==> src/rtl/fpu_pkg.sv <==
`default_nettype none
// ============================================================================
// Module      : fpu_pkg
// Description : Shared float32 definitions for the FPU family. Holds the
//               IEEE-754 single-precision field widths and bias, the float32
//               word layout shared with the add/sub ALU, and the state
//               encoding of the integer-to-float32 converter.
// Ports       : none (package)
// Revision    : 1.0 - initial release
// ============================================================================
package fpu_pkg;

  localparam int FP32_BIAS  = 127;
  localparam int FP32_EXP_W = 8;
  localparam int FP32_MAN_W = 23;

  typedef enum logic [1:0] {
    IDLE  = 2'd0,
    NORM  = 2'd1,
    ROUND = 2'd2,
    OUT   = 2'd3
  } conv_state_t;

  typedef struct packed {
    logic                  sign;
    logic [FP32_EXP_W-1:0] exp;
    logic [FP32_MAN_W-1:0] man;
  } fp32_t;

endpackage : fpu_pkg
`default_nettype wire

==> src/rtl/int_to_fp32_conv_if.sv <==
`default_nettype none
// ============================================================================
// Module      : int_to_fp32_conv_if
// Description : Input and output handshake bundle of the integer-to-float32
//               converter.
// Ports       : in_valid/in_ready/in_data/in_signed - integer request channel
//               out_valid/out_ready/out_data       - float32 result channel
//               busy                               - converter not idle
//               modport master : producer/consumer side (testbench, host)
//               modport slave  : converter side
// Revision    : 1.0 - initial release
// ============================================================================
interface int_to_fp32_conv_if #(
  parameter int INT_W = 32
) ();

  logic             in_valid;
  logic             in_ready;
  logic [INT_W-1:0] in_data;
  logic             in_signed;
  logic             out_valid;
  logic             out_ready;
  logic [31:0]      out_data;
  logic             busy;

  modport master (
    output in_valid, in_data, in_signed, out_ready,
    input  in_ready, out_valid, out_data, busy
  );

  modport slave (
    input  in_valid, in_data, in_signed, out_ready,
    output in_ready, out_valid, out_data, busy
  );

endinterface : int_to_fp32_conv_if
`default_nettype wire

==> src/rtl/fp32_round_rne.sv <==
`default_nettype none
// ============================================================================
// Module      : fp32_round_rne
// Description : Combinational round-to-nearest-even stage for a normalized
//               float32 significand. Handles the mantissa carry-out by
//               clearing the fraction and bumping the exponent.
// Ports       : man_in[23:0] - significand including hidden bit (bit 23)
//               g            - guard bit (first bit below the LSB)
//               s            - sticky bit (OR of all bits below guard)
//               exp_in[7:0]  - biased exponent before rounding
//               exp_out[7:0] - biased exponent after rounding
//               man_out[22:0]- rounded fraction
// Revision    : 1.0 - initial release
// ============================================================================
module fp32_round_rne
  import fpu_pkg::*;
(
  input  wire logic [FP32_MAN_W:0]   man_in,
  input  wire logic                  g,
  input  wire logic                  s,
  input  wire logic [FP32_EXP_W-1:0] exp_in,
  output logic      [FP32_EXP_W-1:0] exp_out,
  output logic      [FP32_MAN_W-1:0] man_out
);

  logic w_round_up;
  logic w_carry;

  // Above half rounds up; exactly half rounds up only from an odd LSB.
  assign w_round_up = g & (s | man_in[0]);

  // With the hidden bit set, an all-ones significand plus one becomes 2.0:
  // the fraction wraps to zero and the exponent absorbs the carry.
  assign w_carry = w_round_up & man_in[FP32_MAN_W] & (&man_in[FP32_MAN_W-1:0]);

  assign man_out = man_in[FP32_MAN_W-1:0] + FP32_MAN_W'(w_round_up);
  assign exp_out = exp_in + FP32_EXP_W'(w_carry);

endmodule : fp32_round_rne
`default_nettype wire

==> src/rtl/int_to_fp32_conv.sv <==
`default_nettype none
// ============================================================================
// Module      : int_to_fp32_conv
// Description : Sequential integer-to-float32 converter. Captures a signed or
//               unsigned integer, normalizes it one left shift per cycle,
//               rounds to nearest-even and presents the float32 word until
//               the consumer accepts it. One conversion in flight.
// Ports       : clk   - rising-edge clock
//               rst_n - asynchronous active-low reset
//               bus   - int_to_fp32_conv_if.slave (in_valid, in_ready,
//                       in_data, in_signed, out_valid, out_ready, out_data,
//                       busy)
// Revision    : 1.0 - initial release
// ============================================================================
module int_to_fp32_conv
  import fpu_pkg::*;
#(
  parameter int INT_W = 32
) (
  input  wire logic          clk,
  input  wire logic          rst_n,
  int_to_fp32_conv_if.slave  bus
);

  localparam logic [FP32_EXP_W-1:0] C_EXP_INIT = FP32_EXP_W'(FP32_BIAS + INT_W - 1);

  conv_state_t                state;
  logic                       sign_q;
  logic [INT_W-1:0]           mag_q;
  logic [FP32_EXP_W-1:0]      exp_q;
  fp32_t                      out_q;
  logic                       in_ready_q;
  logic                       out_valid_q;
  logic                       busy_q;

  logic                       w_neg;
  logic [INT_W-1:0]           w_mag_in;
  logic                       w_g;
  logic                       w_s;
  logic [FP32_EXP_W-1:0]      w_rnd_exp;
  logic [FP32_MAN_W-1:0]      w_rnd_man;

  // Two's complement negation of the most-negative value yields 2^(INT_W-1),
  // which still fits in INT_W unsigned bits.
  assign w_neg    = bus.in_signed & bus.in_data[INT_W-1];
  assign w_mag_in = w_neg ? (~bus.in_data + INT_W'(1)) : bus.in_data;

  // Guard sits just below the 24-bit significand; sticky covers the rest.
  assign w_g = mag_q[INT_W-25];

  generate
    if (INT_W == 25) begin : g_sticky_none
      assign w_s = 1'b0;
    end else begin : g_sticky_or
      assign w_s = |mag_q[INT_W-26:0];
    end
  endgenerate

  fp32_round_rne u_round (
    .man_in  (mag_q[INT_W-1 -: FP32_MAN_W+1]),
    .g       (w_g),
    .s       (w_s),
    .exp_in  (exp_q),
    .exp_out (w_rnd_exp),
    .man_out (w_rnd_man)
  );

  always_ff @(posedge clk or negedge rst_n) begin
    if (!rst_n) begin
      state       <= IDLE;
      in_ready_q  <= 1'b1;
      out_valid_q <= 1'b0;
      busy_q      <= 1'b0;
      sign_q      <= 1'b0;
      mag_q       <= '0;
      exp_q       <= '0;
      out_q       <= '0;
    end else begin
      case (state)
        IDLE: begin
          if (bus.in_valid) begin
            sign_q     <= w_neg;
            mag_q      <= w_mag_in;
            exp_q      <= C_EXP_INIT;
            in_ready_q <= 1'b0;
            busy_q     <= 1'b1;
            // Zero has no leading one to find; emit +0 regardless of sign.
            if (w_mag_in == '0) begin
              out_q       <= '0;
              out_valid_q <= 1'b1;
              state       <= OUT;
            end else begin
              state <= NORM;
            end
          end
        end

        NORM: begin
          if (mag_q[INT_W-1]) begin
            state <= ROUND;
          end else begin
            mag_q <= mag_q << 1;
            exp_q <= exp_q - FP32_EXP_W'(1);
          end
        end

        ROUND: begin
          out_q       <= '{sign: sign_q, exp: w_rnd_exp, man: w_rnd_man};
          out_valid_q <= 1'b1;
          state       <= OUT;
        end

        OUT: begin
          if (bus.out_ready) begin
            out_valid_q <= 1'b0;
            in_ready_q  <= 1'b1;
            busy_q      <= 1'b0;
            state       <= IDLE;
          end
        end

        default: begin
          state <= IDLE;
        end
      endcase
    end
  end

  assign bus.in_ready  = in_ready_q;
  assign bus.out_valid = out_valid_q;
  assign bus.busy      = busy_q;
  assign bus.out_data  = out_q;

endmodule : int_to_fp32_conv
`default_nettype wire

==> src/flat_wrapper.sv <==
// flat-port wrapper written by rule: the top's interface ports become plain ports
module int_to_fp32_conv_flat import fpu_pkg::*;
#(
  parameter int INT_W = 32
)
  (clk, rst_n, bus_in_valid, bus_in_data, bus_in_signed, bus_out_ready, bus_in_ready, bus_out_valid, bus_out_data, bus_busy);
  int_to_fp32_conv_if #(.INT_W(INT_W)) bus_i ();
  input  wire logic clk;
  input  wire logic rst_n;
  input wire logic [$bits(bus_i.in_valid)-1:0] bus_in_valid;
  input wire logic [$bits(bus_i.in_data)-1:0] bus_in_data;
  input wire logic [$bits(bus_i.in_signed)-1:0] bus_in_signed;
  input wire logic [$bits(bus_i.out_ready)-1:0] bus_out_ready;
  output wire logic [$bits(bus_i.in_ready)-1:0] bus_in_ready;
  output wire logic [$bits(bus_i.out_valid)-1:0] bus_out_valid;
  output wire logic [$bits(bus_i.out_data)-1:0] bus_out_data;
  output wire logic [$bits(bus_i.busy)-1:0] bus_busy;
  assign bus_i.in_valid = bus_in_valid;
  assign bus_i.in_data = bus_in_data;
  assign bus_i.in_signed = bus_in_signed;
  assign bus_i.out_ready = bus_out_ready;
  assign bus_in_ready = bus_i.in_ready;
  assign bus_out_valid = bus_i.out_valid;
  assign bus_out_data = bus_i.out_data;
  assign bus_busy = bus_i.busy;
  int_to_fp32_conv #(.INT_W(INT_W)) u_core (.clk(clk), .rst_n(rst_n), .bus(bus_i));
endmodule
==> config.mk <==
export PLATFORM = ihp-sg13g2
export DESIGN_NAME = int_to_fp32_conv_flat
export DESIGN_NICKNAME = d
export VERILOG_FILES = /design/src/rtl/fpu_pkg.sv /design/src/rtl/int_to_fp32_conv_if.sv /design/src/rtl/fp32_round_rne.sv /design/src/rtl/int_to_fp32_conv.sv /design/src/flat_wrapper.sv
export SDC_FILE = /design/constraint.sdc
export NUM_CORES = 1
export LEC_CHECK = 0
export BUFFER_PORTS_ARGS = -buffer_cell sg13g2_buf_4
export CORE_MARGIN = 25
export CORE_UTILIZATION = 63
export DETAILED_ROUTE_END_ITERATION = 6
export GPL_ROUTABILITY_DRIVEN = 0
export PLACE_DENSITY = 0.91
export SLEW_MARGIN = 20
export SYNTH_ARGS = -nofsm -noshare
export SYNTH_HDL_FRONTEND = slang
export SYNTH_SLANG_ARGS = --single-unit
==> constraint.sdc <==
create_clock -name clk -period 3.5 [get_ports clk]
set_input_delay 0.175 -clock clk [delete_from_list [all_inputs] [get_ports clk]]
set_output_delay 0.175 -clock clk [all_outputs]
set_load 0.01 [all_outputs]
==> summary.log, run 1 <==
INFO  power          power_leakage=310nW
INFO  final_layout   final_core_util=0.724
INFO  floorplanning  die-height=169um
INFO  final_layout   layout_cell_share_with_drive_strength_beyond_1=0.152
INFO  sta            fin_setup_tns=0ns
INFO  clock_network  cts.sink_count=78
INFO  yosys          synth_instances=566
INFO  hold_path      holdCritPathClass=in -> async
INFO  yosys          synth_area=8930squm
INFO  sta            max_fanout_violation_count=1
INFO  route          postRouteWirelength=18200um
INFO  route          route.detailed.wl_per_inst=28.0um
INFO  setup_path     rrSetupSlack=1.83ns
INFO  global_routing antenna_found_initial=0
INFO  setup_path     timing.critical_path.cells=and4_1 -> nand4_1 -> buf_1 -> nor3_1 -> xnor2_1 -> o21ai_1
INFO  setup_path     cpPeakStageDelay=0.36ns
INFO  sta            worst_margin_pin_slew=0.378ns
INFO  yosys          syn_avg_cell_area=15.8squm
INFO  sta            maxSlewHeadroom=0.849
INFO  place          post-dp-hpwl=14300um
INFO  sta            count_of_final_setup_violators=0
INFO  route          dr_wl_metal4=877um
INFO  final_layout   layout_common_cells=sg13g2_dfrbpq_1, sg13g2_buf_4, sg13g2_o21ai_1, sg13g2_nand3_1, sg13g2_buf_1
INFO  final_layout   layout.filler_cells=617
INFO  final_layout   most_common_cell_after_layout_fill_and_taps_aside=sg13g2_dfrbpq_1
INFO  setup_path     worst_r2r_path_depth=6
INFO  setup_path     worst-setup-path-type=reg -> reg
INFO  route          antenna_left=0
INFO  power          sequential_share_of_power=0.557
INFO  power          irDropWorstVdd=4.66mV
INFO  global_routing grt-ovfl-total=0
INFO  global_routing grt_start_max_net_pins=17
INFO  route          detail_route.first_pass.iterations=5
INFO  final_layout   fin_nets=688
INFO  floorplanning  std_cell_rows=31
INFO  yosys          synth.yosys.warnings=1
INFO  power          power_per_cell_area=352nW/um^2
INFO  setup_path     cp_top_family=simple AND/OR/NAND/NOR gates
INFO  power          internal-power=0.00255W
INFO  global_routing wire_length_of_the_first_global_routing_pass=29100um
INFO  floorplanning  die_area=28600squm
INFO  global_routing grt_pass1_vias=4397
INFO  run            drv_cap=0
INFO  final_layout   antenna_cells_inserted=0
INFO  clock_network  htree_levels=4
INFO  clock_network  worstSkewPairLatency=0.33ns
INFO  route          route.detailed.vias_per_inst=7.03
INFO  setup_path     critical_path.slowest_cell=sg13g2_nand4_1
INFO  floorplanning  floorplan.io_pins=72
INFO  yosys          synth-seq-cells=78
INFO  route          wl_metal2=9350um
INFO  sta            clock.fmax=599MHz
INFO  route          drt_iter0_drc=345
INFO  place          io_buffers=71
INFO  outcome        failing_checks=max-fanout violations
INFO  yosys          synth_top_area_frac=0.428
INFO  yosys          synth-seq-area-share=0.428
INFO  sta            hold_violations=0
INFO  clock_network  cts-hold-fix-buffers=0
INFO  clock_network  cts.repair_timing.setup_buffer_count=0
INFO  clock_network  cts.root.buffer_cell=sg13g2_buf_4
INFO  power          netsw=0.000995W
INFO  floorplanning  initial_utilization=0.642
INFO  route          vias=4576
INFO  power          clockPowerShare=0.161
INFO  setup_path     worstPathMaxFanout=8
INFO  setup_path     required=3.71ns
INFO  yosys          synth_top_cell_by_area=sg13g2_dfrbpq_1
INFO  sta            fin_skew=0.00332ns
INFO  floorplanning  core_footprint=13900squm
INFO  yosys          postSynthNetCount=603
INFO  setup_path     critical_path_launch_point_type=register
INFO  sta            layout_min_cycle_time=1.67ns
INFO  power          comb_pwr_share=0.282
INFO  setup_path     crit_arrival=1.88ns
INFO  route          detailroute.wirelength.metal3=7950um
INFO  sta            setup_repair_after_global_routing_missed_its_margin=no
INFO  sta            fin_max_slew_vios=0
INFO  route          drc_errors=0
INFO  outcome        outcome=complete, but fails checks
INFO  sta            layout_worst_path_cycle_share=0.477
INFO  final_layout   area_growth_from_synthesis_to_final_layout=12.7%
INFO  power          p_sw_frac=0.281
INFO  floorplanning  floorplan.die.width=169um
INFO  global_routing track_usage=0.0873
INFO  clock_network  cts.repair.resized=0
INFO  yosys          yosys_most_used_dff=sg13g2_dfrbpq_1
INFO  clock_network  cts-buffers-inserted=17
INFO  setup_path     crit-reg2reg-capture=u_core.bus.out_data[30]$_DFFE_PN0P_
INFO  setup_path     cp.buffers_inverters=1
INFO  clock_network  cts_tree=done
INFO  floorplanning  n_tap_cell=0
INFO  yosys          ys_top_cells_by_area=sg13g2_dfrbpq_1, sg13g2_o21ai_1, sg13g2_nand3_1
INFO  yosys          synth.distinct_cells=34
INFO  clock_network  cts_max_path_buffers=2
INFO  setup_path     worstSetupEndpointType=register
INFO  setup_path     timing.rr.start=u_core.mag_q[8]$_DFFE_PN0P_
INFO  setup_path     worst-path-stages=6
INFO  clock_network  cts.clk_slew.worst_paths=0.03ns
## logic make-up after synthesis
kind of cell | count (synthesis) | share of synthesized area
flops | 78 | 0.428
buf+inv | 86 | 0.0941
compound gates | 124 | 0.138
simple gates | 224 | 0.247
mux | 12 | 0.0244
xor+xnor | 42 | 0.0683
## state kept, by name, summed over array words and instances (netlist names)
| signal | flops |
|---|---|
| u_core.exp_q | 8 |
| u_core.bus.out_data | 32 |
| u_core.bus.busy | 1 |
| u_core.sign_q | 1 |
| u_core.bus.out_valid | 1 |
| u_core.mag_q | 32 |
| u_core.bus.in_ready | 1 |
| u_core.state | 2 |
## metrics by stage
| stage | power, W | cells | setup WS (ns) | hold WS, ns | area, sq um |
|---|---|---|---|---|---|
| floorplan | 0.00255 | 566 | 2.25 | 0.272 | 8930 |
| finish | 0.00354 | 651 | 1.83 | 0.0469 | 10100 |
| CTS | 0.00355 | 651 | 1.87 | 0.0325 | 10100 |
| detailed placement | 0.00297 | 632 | 1.78 | 0.286 | 9650 |
| global placement | 0.00290 | 632 | 1.85 | 0.280 | 9650 |
| global route | 0.00373 | 651 | 1.74 | 0.0232 | 10100 |
## how the worst max path moves through the flow
| stage | to | startpoint | slack [ns] |
|---|---|---|---|
| finish | u_core.bus.out_data[30]$_DFFE_PN0P_ | u_core.mag_q[8]$_DFFE_PN0P_ | 1.83 |
| floorplan | u_core.bus.out_data[10]$_DFFE_PN0P_ | bus_in_data[21] | 2.25 |
| detailed placement | u_core.mag_q[18]$_DFFE_PN0P_ | bus_in_data[1] | 1.78 |
| global placement | u_core.bus.out_data[0]$_DFFE_PN0P_ | bus_in_data[9] | 1.85 |
| global route | u_core.bus.out_data[28]$_DFFE_PN0P_ | u_core.mag_q[8]$_DFFE_PN0P_ | 1.74 |
| CTS | u_core.bus.out_data[30]$_DFFE_PN0P_ | u_core.mag_q[8]$_DFFE_PN0P_ | 1.87 |
## power by group through the flow
stage	Sequential (W)	Combinational, W	Clock, W
final	0.00197	0.000998	0.000571
after global routing	0.00201	0.00110	0.000615
after CTS	0.00197	0.000997	0.000578
after detailed placement	0.00198	0.000985	0
after global placement	0.00196	0.000945	0
after floorplan	0.00190	0.000658	0
## final cells by class
class | instances | area (sq um) | share of cell area
Clock buffer | 17 | 392 | 0.0390
Multi-Input combinational cell | 402 | 4260 | 0.424
Sequential cell | 78 | 3820 | 0.380
Inverter | 28 | 152 | 0.0152
Clock inverter | 2 | 10.9 | 0.00108
Timing Repair Buffer | 124 | 1420 | 0.141
## Yosys cell counts, drive strengths merged (10+ instances only)
cell	n
a21oi	12
a22oi	33
buf	58
dfrbpq	78
inv	28
mux2	12
nand2	33
nand3	57
nand4	12
nor2	27
nor3	28
nor4	21
o21ai	68
or2	10
or4	10
xnor2	30
xor2	12
## per-layer routing
metal   up-vias  track usage  share of wire
Metal1     2252            -              -
Metal2     2121        0.228           0.51
Metal3      199        0.131           0.44
Metal4        4      0.00126          0.048
Metal5        -            0         0.0011
Power figures use the tool's default switching activity.
==> inputs of run 2 (changes only) <==
Settings changed: CORE_UTILIZATION 63 to 59, PLACE_DENSITY 0.91 to 0.86.
Clock period 3.5 ns to 1.7 ns, I/O delays scaled along.
==> run 2 against run 1 <==
  * The flow still finishes with violations (max-fanout violations)
  * Cell area increased by 5.4%
  * Via count increased by 2.8%
  * Setup slack worse by 1.7 ns
  * Die area is 4.7% higher
  * Register-to-register slack lost 1.6 ns
  * Core utilization shrank 0.79 points
  * Sequential share of layout area fell by 2.0 points
  * Critical endpoint is now u_core.mag_q[24]$_DFFE_PN0P_
  * Largest cell class unchanged
==> summary.log, run 2 (synthesis gave the netlist of run 1 again) <==
INFO  sta            maxSlewHeadroom=0.848
INFO  clock_network  cts.sink_count=78
INFO  global_routing track_usage=0.0832
INFO  floorplanning  die-height=173um
INFO  power          power_per_cell_area=693nW/um^2
INFO  floorplanning  floorplan.io_pins=72
INFO  final_layout   most_common_cell_after_layout_fill_and_taps_aside=sg13g2_dfrbpq_1
INFO  final_layout   fin_nets=730
INFO  final_layout   final_core_util=0.716
INFO  route          top_layer_used=Metal5
INFO  final_layout   layout.filler_cells=650
INFO  sta            count_of_final_setup_violators=0
INFO  power          irDropWorstVdd=14.8mV
INFO  run            drv_cap=0
INFO  sta            fin_max_slew_vios=0
INFO  setup_path     worstSetupEndpointType=register
INFO  setup_path     worst-setup-path-type=in -> reg
INFO  setup_path     cpMostUsedCell=sg13g2_buf_1
INFO  floorplanning  n_tap_cell=0
INFO  final_layout   multi_input_area=4260squm
INFO  final_layout   final-seq-area=3820squm
INFO  floorplanning  std_cell_rows=32
INFO  sta            hold_violations=0
INFO  final_layout   finalInstanceArea=10600squm
INFO  route          route.detailed.wl_per_inst=26.5um
INFO  place          post-dp-hpwl=14500um
INFO  global_routing grt_start_max_net_pins=17
INFO  global_routing wire_length_of_the_first_global_routing_pass=29600um
INFO  floorplanning  die_area=29900squm
INFO  setup_path     timing.critical_path.cells=dlygate4sd3_1 -> buf_4 -> nor4_2 -> nand3_1 -> buf_1 -> buf_1 -> nor4_1 -> mux2_1 -> a21o_1
INFO  sta            clock.fmax=650MHz
INFO  setup_path     required=1.92ns
INFO  clock_network  cts.repair_timing.setup_buffer_count=0
INFO  setup_path     worstPathMaxFanout=8
INFO  hold_path      holdCritPathClass=in -> reg
INFO  sta            layout_worst_path_cycle_share=0.904
INFO  floorplanning  floorplan.die.width=173um
INFO  sta            whs=0.0168ns
INFO  route          postRouteWirelength=18400um
INFO  route          detailroute.wirelength.metal3=7950um
INFO  route          detail_route.first_pass.iterations=4
INFO  route          drt_iter0_drc=397
INFO  route          drc_errors=0
INFO  setup_path     critical_path_launch_point_type=primary input
INFO  clock_network  htree_levels=4
INFO  power          power_leakage=345nW
INFO  final_layout   layout_cell_share_with_drive_strength_beyond_1=0.149
INFO  clock_network  cts-buffers-inserted=17
INFO  setup_path     crit_arrival=1.75ns
INFO  route          vias=4703
INFO  global_routing grt-ovfl-total=0
INFO  final_layout   antenna_cells_inserted=0
INFO  clock_network  cts.clk_slew.worst_paths=0.03ns
INFO  sta            fin_setup_tns=0ns
INFO  sta            layout_min_cycle_time=1.54ns
INFO  sta            fin_skew=0.00428ns
INFO  setup_path     critical_path.slowest_cell=sg13g2_dlygate4sd3_1
INFO  sta            worst_margin_pin_slew=0.382ns
INFO  global_routing grt_pass1_vias=4528
INFO  route          dr_wl_metal4=977um
INFO  outcome        failing_checks=max-fanout violations
INFO  route          route.detailed.vias_per_inst=6.79
INFO  global_routing antenna_found_initial=0
INFO  clock_network  cts_max_path_buffers=2
INFO  setup_path     cp_top_family=buffers and inverters
INFO  floorplanning  initial_utilization=0.603
INFO  sta            setup_repair_after_global_routing_missed_its_margin=no
INFO  clock_network  cts_tree=done
INFO  final_layout   layout_common_cells=sg13g2_dfrbpq_1, sg13g2_buf_4, sg13g2_o21ai_1, sg13g2_buf_1, sg13g2_nand3_1
INFO  place          io_buffers=71
INFO  place          placedInstanceArea=9790squm
INFO  setup_path     cpPeakStageDelay=0.37ns
INFO  sta            max_fanout_violation_count=1
INFO  route          antenna_left=0
INFO  final_layout   area_growth_from_synthesis_to_final_layout=18.8%
INFO  setup_path     cp.buffers_inverters=4
INFO  floorplanning  core_footprint=14800squm
INFO  clock_network  worstSkewPairLatency=0.33ns
INFO  outcome        outcome=complete, but fails checks
INFO  clock_network  cts.root.buffer_cell=sg13g2_buf_4
INFO  route          wl_metal2=9410um
==> run 2: cell types whose count changed in the layout (fill, tap and decap cells not counted), sizes merged <==
cell / previous run / this run
buf: 141 / 158
dlygate4sd3: 0 / 25
==> run 2: timing repair <==
action	4_1_cts	5_1_grt
endpoints found under the hold margin	28	0
resized for setup	0	0
hold buffers	25	0
==> run 2: power breakdown <==
group	total [W]	internal, W	switching, W
Clock	0.00118	0.000712	0.000464
Combinational	0.00214	0.00101	0.00113
Sequential	0.00403	0.00358	0.000453
==> run 2: path summary, 6_finish.rpt <==
check / from / to / slack (ns) / cells past startpoint
max: bus_in_data[0] / u_core.mag_q[24]$_DFFE_PN0P_ / 0.16 / 9
min: bus_in_data[22] / u_core.mag_q[22]$_DFFE_PN0P_ / 0.02 / 3
max reg2reg: u_core.mag_q[7]$_DFFE_PN0P_ / u_core.bus.out_data[15]$_DFFE_PN0P_ / 0.21 / 8
min reg2reg: u_core.bus.out_data[18]$_DFFE_PN0P_ / u_core.bus.out_data[18]$_DFFE_PN0P_ / 0.29 / 2
max in group asynchronous: rst_n / u_core.mag_q[9]$_DFFE_PN0P_ / 0.81 / 4
min in group asynchronous: rst_n / u_core.bus.out_data[18]$_DFFE_PN0P_ / 0.34 / 2
==> run 2: layer usage <==
metal   track usage  up-vias
Metal4      0.00146        8
Metal1            -     2349
Metal2        0.216     2154
Metal5            0        -
Metal3        0.125      192
==> run 2: cell type report <==
class / count / share of cell area
clock buffers: 17 / 0.0370
clock inverters: 2 / 0.00103
inverters: 28 / 0.0144
multi-input cells: 402 / 0.402
flip-flops and latches: 78 / 0.360
repair buffers: 166 / 0.185
==> run 2: worst reg2reg max path: stages, from the launching register on <==
cell             delay, ns
sg13g2_dfrbpq_1       0.24
sg13g2_and4_1         0.27
sg13g2_nand4_1        0.11
sg13g2_buf_1          0.16
sg13g2_buf_1          0.14
sg13g2_buf_1          0.13
sg13g2_nor3_1         0.14
sg13g2_xnor2_1        0.12
sg13g2_o21ai_1        0.06
==> run 2: per-stage QoR <==
stage / power (W) / setup WS (ns) / std cells
2_1_floorplan: 0.00526 / 0.527 / 566
3_3_place_gp: 0.00603 / 0.237 / 649
3_5_place_dp: 0.00614 / 0.222 / 649
4_1_cts: 0.00737 / 0.185 / 693
5_1_grt: 0.00777 / 0.0453 / 693
6_report: 0.00735 / 0.163 / 693
==> inputs of run 3 (changes only) <==
Settings changed: CORE_ASPECT_RATIO from default to 1.4, HOLD_SLACK_MARGIN from default to 0.05.
==> run 3 against run 2 <==
  * Cell area up 3.6%
  * First-iteration DRC count down 7.3%
  * Clock power up 68%
  * Setup slack better by 0.031 ns
  * Global-route usage up 0.26 points
  * Sequential share of layout area down 1.3 points
  * Largest cell class unchanged
  * Core utilization up 2.5 points
  * Flip-flop and latch count unchanged
  * The flow still finishes with violations (max-fanout violations)
  * Cell count up 0.29%
  * Fmax up 2.0%
  * Register-to-register slack worse by 0.02 ns
  * Clock skew about the same
==> summary.log, run 3 (synthesis gave the netlist of run 1 again) <==
INFO  route          vias=4818
INFO  route          route.detailed.vias_per_inst=6.93
INFO  final_layout   final-seq-area=3820squm
INFO  floorplanning  std_cell_rows=38
INFO  setup_path     worst_r2r_path_depth=7
INFO  run            drv_cap=0
INFO  route          drc_errors=0
INFO  setup_path     worstPathMaxFanout=7
INFO  power          power_per_cell_area=747nW/um^2
INFO  sta            fin_max_slew_vios=0
INFO  final_layout   final_core_util=0.741
INFO  sta            count_of_final_setup_violators=0
INFO  route          postRouteWirelength=19000um
INFO  place          post-dp-hpwl=14700um
INFO  global_routing grt-ovfl-total=0
INFO  route          detail_route.first_pass.iterations=6
INFO  sta            fin_setup_tns=0ns
INFO  floorplanning  n_tap_cell=0
INFO  final_layout   finalInstanceArea=11000squm
INFO  clock_network  cts_max_path_buffers=2
INFO  hold_path      worst_hold_path.num_cells=4
INFO  floorplanning  die-height=196um
INFO  setup_path     required=1.86ns
INFO  setup_path     rrSetupSlack=0.19ns
INFO  setup_path     crit_arrival=1.66ns
INFO  sta            hold_violations=0
INFO  route          dr_wl_metal4=1170um
INFO  final_layout   layout.filler_cells=656
INFO  hold_path      worstHoldEndpoint=u_core.bus.out_valid$_DFFE_PN0P_
INFO  place          io_buffers=71
INFO  floorplanning  floorplan.io_pins=72
INFO  setup_path     crit-reg2reg-capture=u_core.bus.out_data[25]$_DFFE_PN0P_
INFO  sta            max_fanout_violation_count=1
INFO  power          power_leakage=325nW
INFO  sta            fin_skew=0.00458ns
INFO  route          drt_iter0_drc=368
INFO  sta            maxSlewHeadroom=0.815
INFO  sta            fin_ws=0.193ns
INFO  clock_network  cts.root.buffer_cell=sg13g2_buf_8
INFO  final_layout   fin_nets=732
INFO  final_layout   multi_input_area=4260squm
INFO  route          route.detailed.wl_per_inst=27.3um
INFO  sta            worst_margin_pin_slew=0.463ns
INFO  setup_path     timing.rr.start=u_core.mag_q[9]$_DFFE_PN0P_
INFO  global_routing antenna_found_initial=0
INFO  clock_network  cts.sink_count=78
INFO  route          detailroute.wirelength.metal3=7540um
INFO  sta            layout_min_cycle_time=1.51ns
INFO  global_routing grt_pass1_vias=4470
INFO  route          wl_metal2=10300um
INFO  outcome        outcome=complete, but fails checks
INFO  clock_network  cts-buffers-inserted=17
INFO  final_layout   area_growth_from_synthesis_to_final_layout=23.1%
INFO  outcome        failing_checks=max-fanout violations
INFO  floorplanning  initial_utilization=0.602
INFO  global_routing grt_start_max_net_pins=17
INFO  hold_path      holdCritPathClass=in -> reg
INFO  final_layout   layout_common_cells=sg13g2_dfrbpq_1, sg13g2_buf_4, sg13g2_o21ai_1, sg13g2_buf_1, sg13g2_nand3_1
INFO  sta            clock.fmax=664MHz
INFO  sta            whs=0.0708ns
INFO  floorplanning  core_footprint=14800squm
INFO  clock_network  htree_levels=4
INFO  floorplanning  die_area=30100squm
INFO  final_layout   most_common_cell_after_layout_fill_and_taps_aside=sg13g2_dfrbpq_1
INFO  place          post-place-ws=0.179ns
INFO  final_layout   antenna_cells_inserted=0
INFO  final_layout   layout_cell_share_with_drive_strength_beyond_1=0.158
INFO  global_routing track_usage=0.0858
INFO  floorplanning  floorplan.die.width=154um
INFO  setup_path     worst-setup-path-type=reg -> reg
INFO  sta            layout_worst_path_cycle_share=0.886
INFO  clock_network  cts.clk_slew.worst_paths=0.03ns
INFO  power          irDropWorstVdd=12.2mV
INFO  place          placedInstanceArea=9790squm
INFO  global_routing wire_length_of_the_first_global_routing_pass=30000um
INFO  route          antenna_left=0
INFO  clock_network  cts_tree=done
INFO  setup_path     critical_path_launch_point_type=register
INFO  sta            setup_repair_after_global_routing_missed_its_margin=no
INFO  setup_path     worstSetupEndpointType=register
INFO  hold_path      hold_path_startpoint=bus_in_data[31]
INFO  clock_network  worstSkewPairLatency=0.29ns
[run 3: cell type report]
class | instances | area share
repair buffers | 168 | 0.181
clock buffers | 17 | 0.0682
clock inverters | 2 | 0.000991
multi-input cells | 402 | 0.388
flip-flops and latches | 78 | 0.348
inverters | 28 | 0.0139
[run 3: worst max path at each step]
stage | startpoint | endpoint | cells past startpoint
3_5_place_dp | u_core.mag_q[9]$_DFFE_PN0P_ | u_core.bus.out_data[27]$_DFFE_PN0P_ | 7
2_1_floorplan | u_core.mag_q[8]$_DFFE_PN0P_ | u_core.bus.out_data[25]$_DFFE_PN0P_ | 9
6_report | u_core.mag_q[9]$_DFFE_PN0P_ | u_core.bus.out_data[25]$_DFFE_PN0P_ | 7
5_1_grt | u_core.mag_q[9]$_DFFE_PN0P_ | u_core.bus.out_data[25]$_DFFE_PN0P_ | 7
4_1_cts | bus_in_data[2] | u_core.bus.out_valid$_DFFE_PN0P_ | 9
3_3_place_gp | u_core.mag_q[9]$_DFFE_PN0P_ | u_core.bus.out_data[29]$_DFFE_PN0P_ | 7
[run 3: timing repair]
action                     4_1_cts  5_1_grt
resized for setup                0        1
hold endpoints to repair        25        0
setup buffers                    0        6
hold buffers                    25        0
setup endpoints to repair        0        1
[run 3: critical path, stage by stage, from the launching register on]
cell             delay (ns)
sg13g2_dfrbpq_1        0.23
sg13g2_and4_1          0.31
sg13g2_nand4_1         0.13
sg13g2_buf_1           0.17
sg13g2_buf_1           0.14
sg13g2_nor3_1          0.17
sg13g2_xnor2_1         0.12
sg13g2_o21ai_1         0.10
[run 3: report_power, final]
| group | internal [W] | switching, W | total (W) |
|---|---|---|---|
| clock | 0.00141 | 0.000572 | 0.00198 |
| sequential | 0.00359 | 0.000501 | 0.00409 |
| combinational | 0.00101 | 0.00113 | 0.00213 |
[run 3: layer usage]
metal,up-vias,GRT usage,share of wire
Metal1,2338,-,-
Metal2,2257,0.238,0.54
Metal3,219,0.117,0.40
Metal4,4,0.00239,0.062
Metal5,-,0,0.00047
[run 3: stage by stage]
stage	instances	power, W
global placement	646	0.00606
detailed placement	646	0.00617
global route	695	0.00862
finish	695	0.00820
CTS	690	0.00822
floorplan	566	0.00526
